**src/rtl/rv32i_types.sv**
```systemverilog
// Shared LSU types: op encodings, LSU state enum and the queue entry layout.
// Entry field widths follow the package localparams; the LSU's TAG_W/ROB_PTR_W must not exceed them.
package rv32i_types;

  localparam int LSQ_TAG_W     = 4;
  localparam int LSQ_ROB_PTR_W = 4;

  // bit3 = store, bit2 = unsigned load, bits[1:0] = log2(access size)
  localparam logic [3:0] lsu_op_lb  = 4'b0000;
  localparam logic [3:0] lsu_op_lh  = 4'b0001;
  localparam logic [3:0] lsu_op_lw  = 4'b0010;
  localparam logic [3:0] lsu_op_lbu = 4'b0100;
  localparam logic [3:0] lsu_op_lhu = 4'b0101;
  localparam logic [3:0] lsu_op_sb  = 4'b1000;
  localparam logic [3:0] lsu_op_sh  = 4'b1001;
  localparam logic [3:0] lsu_op_sw  = 4'b1010;

  typedef enum logic [1:0] {IDLE, MEM, RESP, DRAIN} lsu_state_t;

  typedef struct packed {
    logic                     valid;
    logic [3:0]               opc;
    logic [LSQ_TAG_W-1:0]     tag;
    logic [31:0]              addr;
    logic [31:0]              wdata;
    logic [LSQ_ROB_PTR_W-1:0] inst_id;
  } lsq_entry_t;

  function automatic logic lsu_misaligned(input logic [1:0] size_code, input logic [1:0] off);
    case (size_code)
      2'b01:   return off[0];
      2'b10:   return off != 2'b00;
      default: return 1'b0;
    endcase
  endfunction

endpackage

```
**src/rtl/lsu_load_align.sv**
```systemverilog
// Selects and extends the loaded byte/half/word from a 32-bit memory word.
module lsu_load_align
  import rv32i_types::*;
(
  input  logic [31:0] rdata,
  input  logic [1:0]  off,
  input  logic [3:0]  opc,
  output logic [31:0] result
);

  logic [7:0]  byte_sel;
  logic [15:0] half_sel;

  always_comb begin
    byte_sel = rdata[{off, 3'b000} +: 8];
    half_sel = off[1] ? rdata[31:16] : rdata[15:0];
    case (opc)
      lsu_op_lb:  result = {{24{byte_sel[7]}}, byte_sel};
      lsu_op_lbu: result = {24'b0, byte_sel};
      lsu_op_lh:  result = {{16{half_sel[15]}}, half_sel};
      lsu_op_lhu: result = {16'b0, half_sel};
      // stores complete with zero data
      default:    result = opc[3] ? 32'b0 : rdata;
    endcase
  end

endmodule

```
**src/rtl/lsu_lsq_v2.sv**
```systemverilog
// Program-ordered load/store queue issuing one data-memory access at a time from its head,
// with flush recovery, misalignment exceptions and a held, registered CDB result.
module lsu_lsq_v2
  import rv32i_types::*;
#(
  parameter int TAG_W     = 4,
  parameter int ROB_DEPTH = 16,
  parameter int ROB_PTR_W = $clog2(ROB_DEPTH),
  parameter int DEPTH     = 8,
  parameter int PTR_W     = $clog2(DEPTH)
) (
  input  logic                 clk,
  input  logic                 rst,
  input  logic                 flush,
  input  logic                 iss_req,
  output logic                 iss_rdy,
  input  logic [3:0]           iss_opc,
  input  logic [TAG_W-1:0]     iss_tag,
  input  logic [31:0]          iss_src1,
  input  logic [31:0]          iss_src2,
  input  logic [11:0]          iss_offset,
  input  logic [ROB_PTR_W-1:0] iss_inst_id,
  input  logic                 rob_head_vld,
  input  logic [ROB_PTR_W-1:0] rob_head_id,
  output logic                 cdb_req,
  input  logic                 cdb_rdy,
  output logic [TAG_W-1:0]     cdb_tag,
  output logic [ROB_PTR_W-1:0] cdb_inst_id,
  output logic [31:0]          cdb_wdata,
  output logic                 cdb_exc,
  output logic [31:0]          dmem_addr,
  output logic [3:0]           dmem_rmask,
  output logic [3:0]           dmem_wmask,
  output logic [31:0]          dmem_wdata,
  input  logic [31:0]          dmem_rdata,
  input  logic                 dmem_resp
);

  lsq_entry_t                lsq_mem [DEPTH];
  logic       [PTR_W:0]      wptr_reg, rptr_reg;
  lsu_state_t                state_reg, state_next;
  logic       [3:0]          opc_reg;
  logic       [1:0]          off_reg;
  logic       [TAG_W-1:0]    cdb_tag_reg;
  logic       [ROB_PTR_W-1:0] cdb_inst_id_reg;
  logic       [31:0]         cdb_wdata_reg;
  logic                      cdb_exc_reg;

  lsq_entry_t  head;
  logic        full, empty, enq, deq, head_mis, issue;
  logic [31:0] load_result;

  assign full  = (wptr_reg[PTR_W-1:0] == rptr_reg[PTR_W-1:0]) && (wptr_reg[PTR_W] != rptr_reg[PTR_W]);
  assign empty = (wptr_reg == rptr_reg);
  assign head  = lsq_mem[rptr_reg[PTR_W-1:0]];

  assign iss_rdy  = ~full;
  assign enq      = iss_req && !full && !flush;
  assign head_mis = lsu_misaligned(head.opc[1:0], head.addr[1:0]);
  // Stores may only touch memory once they are the oldest uncommitted instruction.
  assign deq      = (state_reg == IDLE) && !empty && head.valid && !flush &&
                    (!head.opc[3] || (rob_head_vld && rob_head_id == ROB_PTR_W'(head.inst_id)));
  assign issue    = deq && !head_mis;

  always_ff @(posedge clk) begin
    if (rst || flush) begin
      wptr_reg <= '0;
      rptr_reg <= '0;
      for (int i = 0; i < DEPTH; i++) lsq_mem[i].valid <= 1'b0;
    end else begin
      if (enq) begin
        lsq_mem[wptr_reg[PTR_W-1:0]] <= '{valid:   1'b1,
                                          opc:     iss_opc,
                                          tag:     LSQ_TAG_W'(iss_tag),
                                          addr:    iss_src1 + {{20{iss_offset[11]}}, iss_offset},
                                          wdata:   iss_src2,
                                          inst_id: LSQ_ROB_PTR_W'(iss_inst_id)};
        wptr_reg <= wptr_reg + 1'b1;
      end
      if (deq) begin
        lsq_mem[rptr_reg[PTR_W-1:0]].valid <= 1'b0;
        rptr_reg <= rptr_reg + 1'b1;
      end
    end
  end

  always_comb begin
    dmem_addr  = '0;
    dmem_rmask = '0;
    dmem_wmask = '0;
    dmem_wdata = '0;
    if (issue) begin
      dmem_addr = {head.addr[31:2], 2'b00};
      if (head.opc[3]) begin
        case (head.opc[1:0])
          2'b00: begin
            dmem_wmask = 4'b0001 << head.addr[1:0];
            dmem_wdata = {24'b0, head.wdata[7:0]} << {head.addr[1:0], 3'b000};
          end
          2'b01: begin
            dmem_wmask = head.addr[1] ? 4'b1100 : 4'b0011;
            dmem_wdata = head.addr[1] ? {head.wdata[15:0], 16'b0} : {16'b0, head.wdata[15:0]};
          end
          default: begin
            dmem_wmask = 4'b1111;
            dmem_wdata = head.wdata;
          end
        endcase
      end else begin
        dmem_rmask = 4'b1111;
      end
    end
  end

  always_ff @(posedge clk) begin
    if (rst) state_reg <= IDLE;
    else     state_reg <= state_next;
  end

  always_comb begin
    state_next = state_reg;
    case (state_reg)
      IDLE:  if (deq) state_next = head_mis ? RESP : MEM;
      // A flushed access still owes us a response unless it arrives right now.
      MEM:   if (flush)          state_next = dmem_resp ? IDLE : DRAIN;
             else if (dmem_resp) state_next = RESP;
      RESP:  if (flush || cdb_rdy) state_next = IDLE;
      DRAIN: if (dmem_resp)      state_next = IDLE;
      default: state_next = IDLE;
    endcase
  end

  lsu_load_align u_align (
    .rdata  (dmem_rdata),
    .off    (off_reg),
    .opc    (opc_reg),
    .result (load_result)
  );

  always_ff @(posedge clk) begin
    if (rst) begin
      opc_reg         <= '0;
      off_reg         <= '0;
      cdb_tag_reg     <= '0;
      cdb_inst_id_reg <= '0;
      cdb_wdata_reg   <= '0;
      cdb_exc_reg     <= 1'b0;
    end else if (deq) begin
      opc_reg         <= head.opc;
      off_reg         <= head.addr[1:0];
      cdb_tag_reg     <= TAG_W'(head.tag);
      cdb_inst_id_reg <= ROB_PTR_W'(head.inst_id);
      cdb_wdata_reg   <= '0;
      cdb_exc_reg     <= head_mis;
    end else if (state_reg == MEM && dmem_resp && !flush) begin
      cdb_wdata_reg   <= load_result;
    end
  end

  assign cdb_req     = (state_reg == RESP);
  assign cdb_tag     = cdb_tag_reg;
  assign cdb_inst_id = cdb_inst_id_reg;
  assign cdb_wdata   = cdb_wdata_reg;
  assign cdb_exc     = cdb_exc_reg;

endmodule

```
**config.mk**
```make
export PLATFORM = asap7
export DESIGN_NAME = lsu_lsq_v2
export DESIGN_NICKNAME = d
export VERILOG_FILES = /design/src/rtl/rv32i_types.sv /design/src/rtl/lsu_load_align.sv /design/src/rtl/lsu_lsq_v2.sv
export SDC_FILE = /design/constraint.sdc
export NUM_CORES = 1
export LEC_CHECK = 0
export BUFFER_PORTS_ARGS = -buffer_cell BUFx4_ASAP7_75t_R
export CELL_PAD_IN_SITES_DETAIL_PLACEMENT = 1
export CELL_PAD_IN_SITES_GLOBAL_PLACEMENT = 1
export CORE_MARGIN = 1.5
export CORE_UTILIZATION = 50
export CORNER = TC
export CTS_CLUSTER_SIZE = 8
export DETAILED_ROUTE_END_ITERATION = 16
export GPL_ROUTABILITY_DRIVEN = 1
export GPL_TIMING_DRIVEN = 1
export PLACE_DENSITY = 0.83
export SKIP_LAST_GASP = 1
export SLEW_MARGIN = 30
export SYNTH_ARGS = -nofsm -noshare
export SYNTH_HDL_FRONTEND = slang
export SYNTH_HIERARCHICAL = 1
export SYNTH_MINIMUM_KEEP_SIZE = 0
export SYNTH_SLANG_ARGS = --single-unit
```
**constraint.sdc**
```tcl
# times in ps, capacitances in fF
create_clock -name clk -period 920 [get_ports clk]
set_clock_uncertainty 20 [all_clocks]
set_input_delay 0 -clock clk [delete_from_list [all_inputs] [get_ports clk]]
set_output_delay 0 -clock clk [all_outputs]
set_load 1 [all_outputs]
```
# Word level (Yosys, flattened, before mapping)
# Memories as Yosys holds them, arrays and structs flattened. A register that Yosys moved wholly into a read port is not among the register bits.
# Cells that the tools add are included.
[totals]
ramBits = 616
ff_bits = 57
output_inout_bits = 115
memories = 1
[op_classes]
n_reduce_logical = 27
n_shift = 3
n_mux = 39
n_bitwise = 1
add_sub_neg = 3
n_eq_ne = 16
[mem_list]
columns = ["memory", "words", "word_bits", "rd", "rd_clocked_by_memory_dff", "wr", "line", "source"]
rows = [
  ["lsq_mem", 8, 77, 1, 1, 8, "lsu_lsq_v2.sv:39", "lsq_entry_t lsq_mem [DEPTH];"],
]
[ops]
columns = ["operator", "n"]
rows = [
  ["$mux W32", 5],
  ["$mux W77", 2],
  ["$reduce_or A77 Y1", 2],
  ["$pmux W32 S4", 1],
  ["$pmux W32 S2", 1],
  ["$add A32 B32 Y32", 1],
  ["$shiftx A32 B6 Y8", 1],
  ["$shl A8 B5 Y32", 1],
  ["$mux W4", 5],
  ["$mux W2", 9],
  ["$mux W16", 1],
  ["$mux W3", 4],
  ["$logic_and A1 B1 Y1", 11],
  ["$add A4 B1 Y4 const B", 2],
  ["$eq A4 B3 Y1 const B", 2],
  ["$eq A4 B4 Y1", 2],
  ["$mux W1", 8],
  ["$pmux W2 S4", 1],
  ["$pmux W4 S2", 1],
  ["$eq A2 B2 Y1 const B", 3],
  ["$logic_not A1 Y1", 5],
  ["$eq A2 B1 Y1 const B", 2],
  ["$eq A4 B1 Y1 const B", 1],
  ["$logic_not A2 Y1", 2],
  ["13 further kinds", 16],
]

# Depth between registers and ports, before layout
# Gate-level depths: netlist of the first run.
[logic_depth]
word_depth = 11
mapped_depth = 12
depth_no_buf = 10

# Cells and area by module
# The synthesis of the first run kept the hierarchy.
[by_module_without_submodules]
columns = ["module", "cells_per_inst", "instances", "area_each_um2"]
rows = [
  ["lsu_lsq_v2", 3994, 1, 506.159],
  ["lsu_load_align", 102, 1, 10.221],
]

# Worst setup path before layout of the first run
# OpenSTA, ideal clock, no wires.
[synth_path]
kind = "register to register"
start = "reg (tool-made name)"
end = "reg off_reg[1]"
setup_time_ps = 21.4
stages_incl_launch_ff = 12
period_less_slack_ps = 384.1
path_slack_ps = 535.9
t_arrival_ps = 342.6
n_path_buf = 4
t_required_ps = 878.6
cell_sequence = "DFFHQNx1 -> BUFx6f -> BUFx12f -> BUFx4f -> OA211x2 -> OR3x1 -> NAND2x1 -> XNOR2x2 -> OA31x2 -> BUFx2 -> OR3x1 -> AOI21x1"
[synth_rtl]
columns = ["item", "line", "source"]
rows = [
  ["end signal: assignment", "lsu_lsq_v2.sv:150", "off_reg <= head.addr[1:0];"],
  ["end: declaration", "lsu_lsq_v2.sv:43", "logic [1:0] off_reg;"],
]

==> results.sh, run 1 <==
export IMPL_status="complete, but fails checks"
export IMPL_violations="slew limit"
export IMPL_gr_total_overflow=0
export IMPL_ys_ff_latch=676
export IMPL_swShare_pct=24.3
export IMPL_hold_path_depth=7
export IMPL_grt_max_degree=173
export IMPL_cts_path_max_buffers=3
export IMPL_rsz0062_at_grt="no"
export IMPL_root_buffer="BUFx8"
export IMPL_cts_setup_buffers=0
export IMPL_clkTransAtPathRegs_ps=12
export IMPL_dp_hpwl_um=7590
export IMPL_yosysSeqAreaShare_pct=38.2
export IMPL_tns_ps=0
export IMPL_async_reset_ff_share_pct=0
export IMPL_clock_sinks=676
export IMPL_yosysMostFrequentCell="DFFHQNx1"
export IMPL_numCtsBuffers=94
export IMPL_diodes=0
export IMPL_wl_per_cell_um=2.72
export IMPL_vias=39900
export IMPL_tightest_slew_ps=389
export IMPL_fp_dieW_um=35.1
export IMPL_yosysWarnings=33
export IMPL_cp_arrival_ps=747
export IMPL_pwr_density_cell_nw_per_um2=4110
export IMPL_ant_nets=0
export IMPL_hold_viol=0
export IMPL_syn_to_final_growth_pct=17.7
export IMPL_p_seq_share_pct=41.1
export IMPL_netlist_area_um2=516
export IMPL_critPathCaptureType="output pin"
export IMPL_crit_chain="BUFx16f -> BUFx6f -> OA211x2 -> OA21x2 -> AO21x1 -> NAND2x2 -> AOI211x1 -> AND2x4 -> OA211x2 -> BUFx4"
export IMPL_cp_slowest_stage_delay_ps=103
export IMPL_fmax_ghz=1.30
export IMPL_crit_path_top_delay_cell="DFFHQNx3"
export IMPL_rrSetupSlack_ps=253
export IMPL_start_util_pct=50.5
export IMPL_crit_family="compound AO/OA/AOI/OAI gates"
export IMPL_place_inst=4346
export IMPL_ys_types=49
export IMPL_min_from="iss_opc[2]"
export IMPL_cts_tree="built"
export IMPL_io_pins=246
export IMPL_syn_instance_count=4096
export IMPL_critPathKind="flip-flop to output pin"
export IMPL_finalNonFillerCells=5110
export IMPL_combPwrFrac_pct=16.2
export IMPL_synth_main_ff_cell="DFFHQNx1"
export IMPL_drive_gt1_share_pct=45.7
export IMPL_grt_use_total_pct=13.1
export IMPL_r2r_end="cdb_wdata[27]$_SDFFE_PP0P_"
export IMPL_finalMaxSlewViolations=65
export IMPL_gp_congestion=0.567
export IMPL_min_to="lsq_mem[6][74]$_DFFE_PP_"
export IMPL_syn_area_per_cell_um2=0.126
export IMPL_grt_pass1_wl_um=20800
export IMPL_cap_violations=0
export IMPL_yosysTopAreaCellShare_pct=38.2
export IMPL_reg2reg_depth=11
export IMPL_largest_reg_flops=616
export IMPL_nNetsFinal=4932
export IMPL_cp_required_ps=900
export IMPL_yosys_area_top_type="DFFHQNx1"
export IMPL_core_area_um2=1020
export IMPL_viasPerCell=7.80
export IMPL_fin_crit_sh_pct=83.4
export IMPL_synth_area_leaders="DFFHQNx1 (38%), NAND2x1 (8.3%), OA211x2 (7.7%)"
export IMPL_clkPwrFrac_pct=42.7
export IMPL_netlist_top_cells_count="DFFHQNx1 (676), NAND2x1 (491), AO21x1 (450), INVx1 (399), OA211x2 (342)"
export IMPL_die_h_um=35.1
export IMPL_cpMostUsedCell="OA211x2"
export IMPL_power_leakage_nw=651
export IMPL_first_iter_violations=902
export IMPL_worstSetupStartpointType="flip-flop"
export IMPL_min_period_ps=767
export IMPL_p_switching_w=0.000606
export IMPL_fp_row_count=118
export IMPL_crit_buf_inv=3
export IMPL_cts_resized=0
export IMPL_dr_pass1_iters=4
export IMPL_port_buffers=243
export IMPL_htreeDepth=3
export IMPL_routed_wirelength_um=13900
export IMPL_max_slew_margin_pct=-21.4
export IMPL_fp_dieArea_um2=1230
export IMPL_setup_viol=0
export IMPL_drc=0
export IMPL_crit_path_max_fanout=100
export IMPL_grt_pass1_vias=37700
export IMPL_ir_worst_vdd_uv=1720
export IMPL_hold_class="input pin to flip-flop"
export IMPL_intPower_w=0.00189
export IMPL_clkLatencyLatePin_ps=106
[worst register-to-register path, stage delays in order, from the launching register on]
cell and delay [ps]:
DFFHQNx3 103, BUFx16f 45, BUFx16f 36, BUFx3 58
OA211x2 78, OR3x1 39, AND3x1 28, OR3x1 35
OA31x2 51, OA21x2 69, OA211x2 73, BUFx2 21
[cells in the final DEF, fill, tap and decap left out, types with 107 or more instances in the layout]
cell and n:
DFFHQNx1 673, BUFx2 650, NAND2x1 491, AO21x1 450, INVx1 397, OA211x2 342
OA21x2 255, BUFx4 243, NOR2x1 239, AND2x2 213, OR3x1 149, AO21x2 107
[how the worst max path moves through the flow]
| stage | startpoint | end | slack (ps) | cells past startpoint |
|---|---|---|---|---|
| finish | flip-flop | dmem_addr[31] | 153 | 10 |
| global route | flip-flop | dmem_addr[31] | 139 | 11 |
| CTS | flip-flop | dmem_addr[27] | 133 | 9 |
| global placement | flip-flop | dmem_addr[28] | 256 | 9 |
| detailed placement | flip-flop | dmem_addr[27] | 249 | 9 |
| floorplan | flip-flop | off_reg[1]$_SDFFE_PP0P_ | 536 | 11 |
[power groups by stage]
| stage | Sequential, W | Clock (W) | Combinational, W |
|---|---|---|---|
| floorplan | 0.00104 | 0 | 0.000283 |
| global route | 0.00103 | 0.00110 | 0.000422 |
| detailed placement | 0.00104 | 0 | 0.000343 |
| global placement | 0.00104 | 0 | 0.000340 |
| finish | 0.00103 | 0.00107 | 0.000405 |
| CTS | 0.00103 | 0.00107 | 0.000398 |
[routing by layer]
layer  global-route usage [%]  wire length [µm]  up-vias
M5                       2.20               289        4
M6                          0                 6        0
M1                          -                 -    15100
M2                       30.1              5200    22100
M7                          0                 0        -
M4                       2.60              1410      303
M3                       28.2              7020     2308
[through the flow]
stage	total power (W)	worst slack [ps]	instance area, µm²	hold slack (ps)	utilization, %
floorplan	0.00132	536	516	-11.8	-
global placement	0.00138	256	524	15.6	51.3
detailed placement	0.00139	249	526	15.6	51.4
CTS	0.00249	133	603	0.239	59.0
global route	0.00255	139	608	1.90	59.5
finish	0.00250	153	608	7.76	59.5
[kinds of logic (layout without fill, tap and decap cells)]
| logic type | count (synthesis) | in the layout | share of synthesized area [%] |
|---|---|---|---|
| flip-flops | 676 | 676 | 38.2 |
| AO/OA/AOI/OAI | 1288 | 1288 | 26.3 |
| adder cells (fa/ha/maj) | 8 | 8 | 0.217 |
| XOR/XNOR | 66 | 66 | 2.06 |
| buffers and inverters | 731 | 1448 | 9.16 |
| other | 1 | 2 | 0.00847 |
| AND/OR/NAND/NOR | 1326 | 1326 | 24.1 |
[final cells by class]
type	instances	area, µm²
Fill cell	7383	414
Sequential cell	676	197
Inverter	402	17.7
Tap cell	296	8.63
Clock inverter	5	1.12
Clock buffer	105	29.9
Tie cell	2	0.0875
Multi-Input combinational cell	2688	272
Timing Repair Buffer	936	81.3
[what timing repair did]
| action | CTS | global route |
|---|---|---|
| setup endpoints to repair | 0 | 0 |
| hold endpoints to repair | 676 | 0 |
| hold buffers | 640 | 0 |
(Power assumes the default switching activity.)
==> run 2, diff against run 1 <==
CORE_UTILIZATION = 49   (was 50)
PLACE_DENSITY = 0.81   (was 0.83)
clock period = 710 ps   (was 920 ps; I/O delays follow)
==> run 2 against run 1 <==
Compared with the run above: the flow now finishes without violations; hold slack improved by 1.1 ps; sequential share of layout area is 0.15 points lower; critical path type unchanged; via count up 0.68%.
==> results.sh, run 2 (synthesis results as in run 1) <==
export IMPL_grt_pass1_wl_um=20800
export IMPL_crit_path_max_fanout=35
export IMPL_start_util_pct=49.6
export IMPL_fp_row_count=119
export IMPL_tightest_slew_ps=227
export IMPL_clkLatencyLatePin_ps=109
export IMPL_min_to="lsq_mem[6][6]$_DFFE_PP_"
export IMPL_htreeDepth=3
export IMPL_largest_reg_flops=616
export IMPL_critPathKind="flip-flop to output pin"
export IMPL_critPathCaptureType="output pin"
export IMPL_cp_arrival_ps=662
export IMPL_gp_congestion=0.563
export IMPL_fin_crit_sh_pct=96.0
export IMPL_tns_ps=0
export IMPL_max_slew_margin_pct=29.0
export IMPL_cts_tree="built"
export IMPL_hold_ws_ps=8.83
export IMPL_die_h_um=35.5
export IMPL_dp_hpwl_um=7730
export IMPL_finalMaxSlewViolations=0
export IMPL_grt_max_degree=131
export IMPL_gr_total_overflow=0
export IMPL_min_period_ps=682
export IMPL_io_pins=246
export IMPL_power_leakage_nw=654
export IMPL_hold_path_depth=8
export IMPL_root_buffer="BUFx8"
export IMPL_r2r_end="cdb_wdata[25]$_SDFFE_PP0P_"
export IMPL_grt_pass1_vias=36900
export IMPL_viasPerCell=7.81
export IMPL_cts_path_max_buffers=3
export IMPL_syn_to_final_growth_pct=18.3
export IMPL_drc=0
export IMPL_hold_viol=0
export IMPL_clkTransAtPathRegs_ps=11
export IMPL_first_iter_violations=956
export IMPL_wl_per_cell_um=2.70
export IMPL_hold_class="input pin to flip-flop"
export IMPL_cp_required_ps=690
export IMPL_dr_pass1_iters=4
export IMPL_setup_viol=0
export IMPL_port_buffers=243
export IMPL_grt_use_total_pct=12.7
export IMPL_min_from="iss_src2[2]"
export IMPL_core_area_um2=1040
export IMPL_worstSetupStartpointType="flip-flop"
export IMPL_reg2reg_depth=9
export IMPL_ir_worst_vdd_uv=3130
export IMPL_routed_wirelength_um=13900
export IMPL_pwr_density_cell_nw_per_um2=5370
export IMPL_final_cell_mix="DFFHQNx1 (673), BUFx2 (669), NAND2x1 (491), AO21x1 (450), INVx1 (397)"
export IMPL_ant_nets=0
export IMPL_status="completed"
export IMPL_diodes=0
export IMPL_rsz0062_at_grt="no"
export IMPL_stdcell_area_um2=611
export IMPL_cap_violations=0
export IMPL_fmax_ghz=1.47
export IMPL_drive_gt1_share_pct=46.0
export IMPL_layout_commonest_cell="DFFHQNx1"
export IMPL_fp_dieW_um=35.5
export IMPL_clock_sinks=676
export IMPL_nNetsFinal=4948
export IMPL_vias=40100
export IMPL_fp_dieArea_um2=1260
export IMPL_rrSetupSlack_ps=132
export IMPL_dpl_cell_area_um2=525
export IMPL_numCtsBuffers=94
[run 2: how the worst max path moves through the flow]
stage               from                 endpoint  slack, ps
3_5_place_dp   flip-flop            dmem_addr[31]        116
6_report       flip-flop            dmem_addr[31]         28
4_1_cts        flip-flop            dmem_addr[31]          7
2_1_floorplan  flip-flop  off_reg[1]$_SDFFE_PP0P_        326
3_3_place_gp   flip-flop            dmem_addr[31]        121
5_1_grt        flip-flop            dmem_addr[31]          4
[run 2: area by class of cell]
cell class | count | area (µm²)
clock inverters | 6 | 1.97
tie cells | 2 | 0.0875
repair buffers | 952 | 82.2
flip-flops and latches | 676 | 197
multi-input cells | 2688 | 272
clock buffers | 114 | 30.8
fillers | 7459 | 430
well taps | 298 | 8.69
inverters | 402 | 17.7
[run 2: repair_timing]
item / 4_1_cts / 5_1_grt
gates resized for setup: 1 / 2
setup buffers: 0 / 1
hold endpoints to repair: 676 / 4
hold buffers: 650 / 1
setup endpoints to repair: 1 / 24
pin swaps: 0 / 0
[run 2: stage by stage]
stage	power, W	worst slack (ps)	utilization, %	std cells
3_3_place_gp	0.00179	121	50.5	4353
4_1_cts	0.00327	7.19	58.2	5123
3_5_place_dp	0.00180	116	50.5	4353
5_1_grt	0.00335	3.73	58.7	5138
2_1_floorplan	0.00171	326	-	4097
6_report	0.00328	28.4	58.7	5138
[run 2: worst max-delay path: stages (launching register included)]
cell      delay (ps)
DFFHQNx3         110
INVx4             59
OA211x2           40
OR3x1             25
AND2x2            62
AND2x4            32
AOI211x1          38
AND2x4            54
OA211x2           72
BUFx4             28
[run 2: per-layer routing]
layer	GRT usage (%)	vias to the layer above	routed length [µm]
M2	30.5	22400	5400
M6	0	0	0
M7	0	-	0
M4	2.59	299	1380
M5	2.08	2	276
M3	26.5	2287	6830
M1	-	15100	-
[run 2: power by group]
group | switching, W | internal [W]
clock network | 0.000515 | 0.000911
registers | 0.0000562 | 0.00127
logic | 0.000231 | 0.000296
==> run 3, diff against run 2 <==
CORE_UTILIZATION = 39   (was 49)
PLACE_DENSITY = 0.7   (was 0.81)
clock period = 589 ps   (was 710 ps; I/O delays follow)
==> run 3 against run 2 <==
Compared with the run above: sequential share of layout area fell by 0.19 points; sequential cell count did not move; critical path type unchanged; sequential power rose by 20%; hold slack improved by 2.9 ps; non-clock buffer count rose by 37; combinational power rose by 23%.
==> results.sh, run 3 (synthesis results as in run 1) <==
export IMPL_die_h_um=39.4
export IMPL_vias=40000
export IMPL_setup_viol=0
export IMPL_cts_path_max_buffers=3
export IMPL_grt_use_total_pct=10.8
export IMPL_num_fill_cells=8604
export IMPL_grt_pass1_vias=36500
export IMPL_wl_m2_um=6020
export IMPL_clock_sinks=676
export IMPL_clkLatencyLatePin_ps=109
export IMPL_syn_to_final_growth_pct=19.0
export IMPL_fin_crit_sh_pct=96.8
export IMPL_core_area_um2=1310
export IMPL_worstSetupStartpointType="flip-flop"
export IMPL_first_iter_violations=971
export IMPL_numCtsBuffers=94
export IMPL_wl_per_cell_um=2.78
export IMPL_dp_hpwl_um=8310
export IMPL_wl_m4_um=1140
export IMPL_hold_class="input pin to flip-flop"
export IMPL_cp_required_ps=569
export IMPL_fp_dieW_um=39.4
export IMPL_root_buffer="BUFx8"
export IMPL_crit_path_max_fanout=27
export IMPL_nNetsFinal=4986
export IMPL_ir_worst_vdd_uv=2730
export IMPL_max_slew_margin_pct=38.1
export IMPL_cts_tree="built"
export IMPL_viasPerCell=7.67
export IMPL_htreeDepth=3
export IMPL_rsz0062_at_grt="yes"
export IMPL_status="completed"
export IMPL_fmax_ghz=1.75
export IMPL_cp_arrival_ps=550
export IMPL_critPathKind="flip-flop to output pin"
export IMPL_pre_cts_ws_ps=73.3
export IMPL_gr_total_overflow=0
export IMPL_pwr_density_cell_nw_per_um2=6440
export IMPL_drive_gt1_share_pct=46.4
export IMPL_tightest_slew_ps=198
export IMPL_cap_violations=0
export IMPL_tns_ps=0
export IMPL_critPathCaptureType="output pin"
export IMPL_layout_setup_ws_ps=18.6
export IMPL_routed_wirelength_um=14500
export IMPL_regArea_um2=197
export IMPL_dr_pass1_iters=4
export IMPL_fp_row_count=134
export IMPL_ant_nets=0
export IMPL_clkTransAtPathRegs_ps=11
export IMPL_fp_dieArea_um2=1550
export IMPL_final_cell_mix="BUFx2 (685), DFFHQNx1 (673), NAND2x1 (490), AO21x1 (450), INVx1 (396)"
export IMPL_drc=0
export IMPL_grt_max_degree=103
export IMPL_hold_viol=0
export IMPL_min_period_ps=570
export IMPL_gp_congestion=0.553
export IMPL_finalMaxSlewViolations=0
export IMPL_wl_m3_um=7070
export IMPL_stdcell_area_um2=614
export IMPL_power_leakage_nw=657
export IMPL_layout_commonest_cell="BUFx2"
export IMPL_port_buffers=243
export IMPL_diodes=0
export IMPL_multi_input_area_um2=272
export IMPL_io_pins=246
export IMPL_grt_pass1_wl_um=21300
export IMPL_largest_reg_flops=616
export IMPL_start_util_pct=39.3
export IMPL_dpl_cell_area_um2=529
run 3: worst max-delay path: stages, from the launching register on:
cell and delay [ps]:
DFFHQNx3 81, BUFx3 28, BUFx3 27, NAND2x1 11, OA211x2 37, OR3x1 32, NAND2x1 25, XOR2x1 28
AO31x2 32, BUFx6f 21, AND3x4 47, OA21x2 35, BUFx4 24
run 3: final timing paths:
path | from | to | slack [ps] | depth (start not counted)
worst max-delay path | flip-flop | dmem_wdata[24] | 19 | 12
worst min-delay path | iss_tag[3] | lsq_mem[4][71]$_DFFE_PP_ | 12 | 8
worst min register to register | lsq_mem[2][16]$_DFFE_PP_ | lsq_mem[2][16]$_DFFE_PP_ | 45 | 2
worst max register to register | flip-flop | cdb_wdata[18]$_SDFFE_PP0P_ | 41 | 12
run 3: power by group:
part | total (W) | internal [W] | switching [W] | leakage [nW]
Clock | 0.00171 | 0.00109 | 0.000618 | 49.5
Sequential | 0.00160 | 0.00153 | 0.0000680 | 148
Combinational | 0.000646 | 0.000365 | 0.000280 | 460
Total | 0.00396 | 0.00299 | 0.000967 | 657
run 3: what timing repair did:
item                                    in CTS  in global routing
setup buffers                                7                  4
resized for setup                            7                 16
endpoints found under the setup margin      66                 66
hold buffers                               667                  2
endpoints found under the hold margin      668                  5
gates cloned                                 1                  4
pin swaps                                    4                 10
run 3: area by class of cell:
| type | instances | share of cell area (%) |
|---|---|---|
| sequential | 676 | 32.1 |
| clock inverter | 6 | 0.282 |
| inverter | 402 | 2.89 |
| multi-input combinational | 2689 | 44.3 |
| timing repair buffer | 989 | 13.8 |
| tie | 2 | 0.0142 |
| clock buffer | 112 | 4.99 |
| tap | 336 | 1.59 |
run 3: through the flow:
stage          instances  total power, W  utilization [%]  hold WS, ps
6_report            5212         0.00396             46.7         11.8
2_1_floorplan       4097         0.00207                -        -11.8
5_1_grt             5212         0.00405             46.7         4.72
3_5_place_dp        4404         0.00217             40.2         15.7
3_3_place_gp        4402         0.00217             40.1         15.2
4_1_cts             5197         0.00396             46.5        0.104
run 3: metal layers:
metal,up-vias,track usage [%],part of all wire (%)
M3,1914,22.1,49
M6,0,0,0
M2,22600,26.2,41
M5,0,1.87,1.9
M1,15200,-,-
M7,-,0,0
M4,262,1.91,7.9
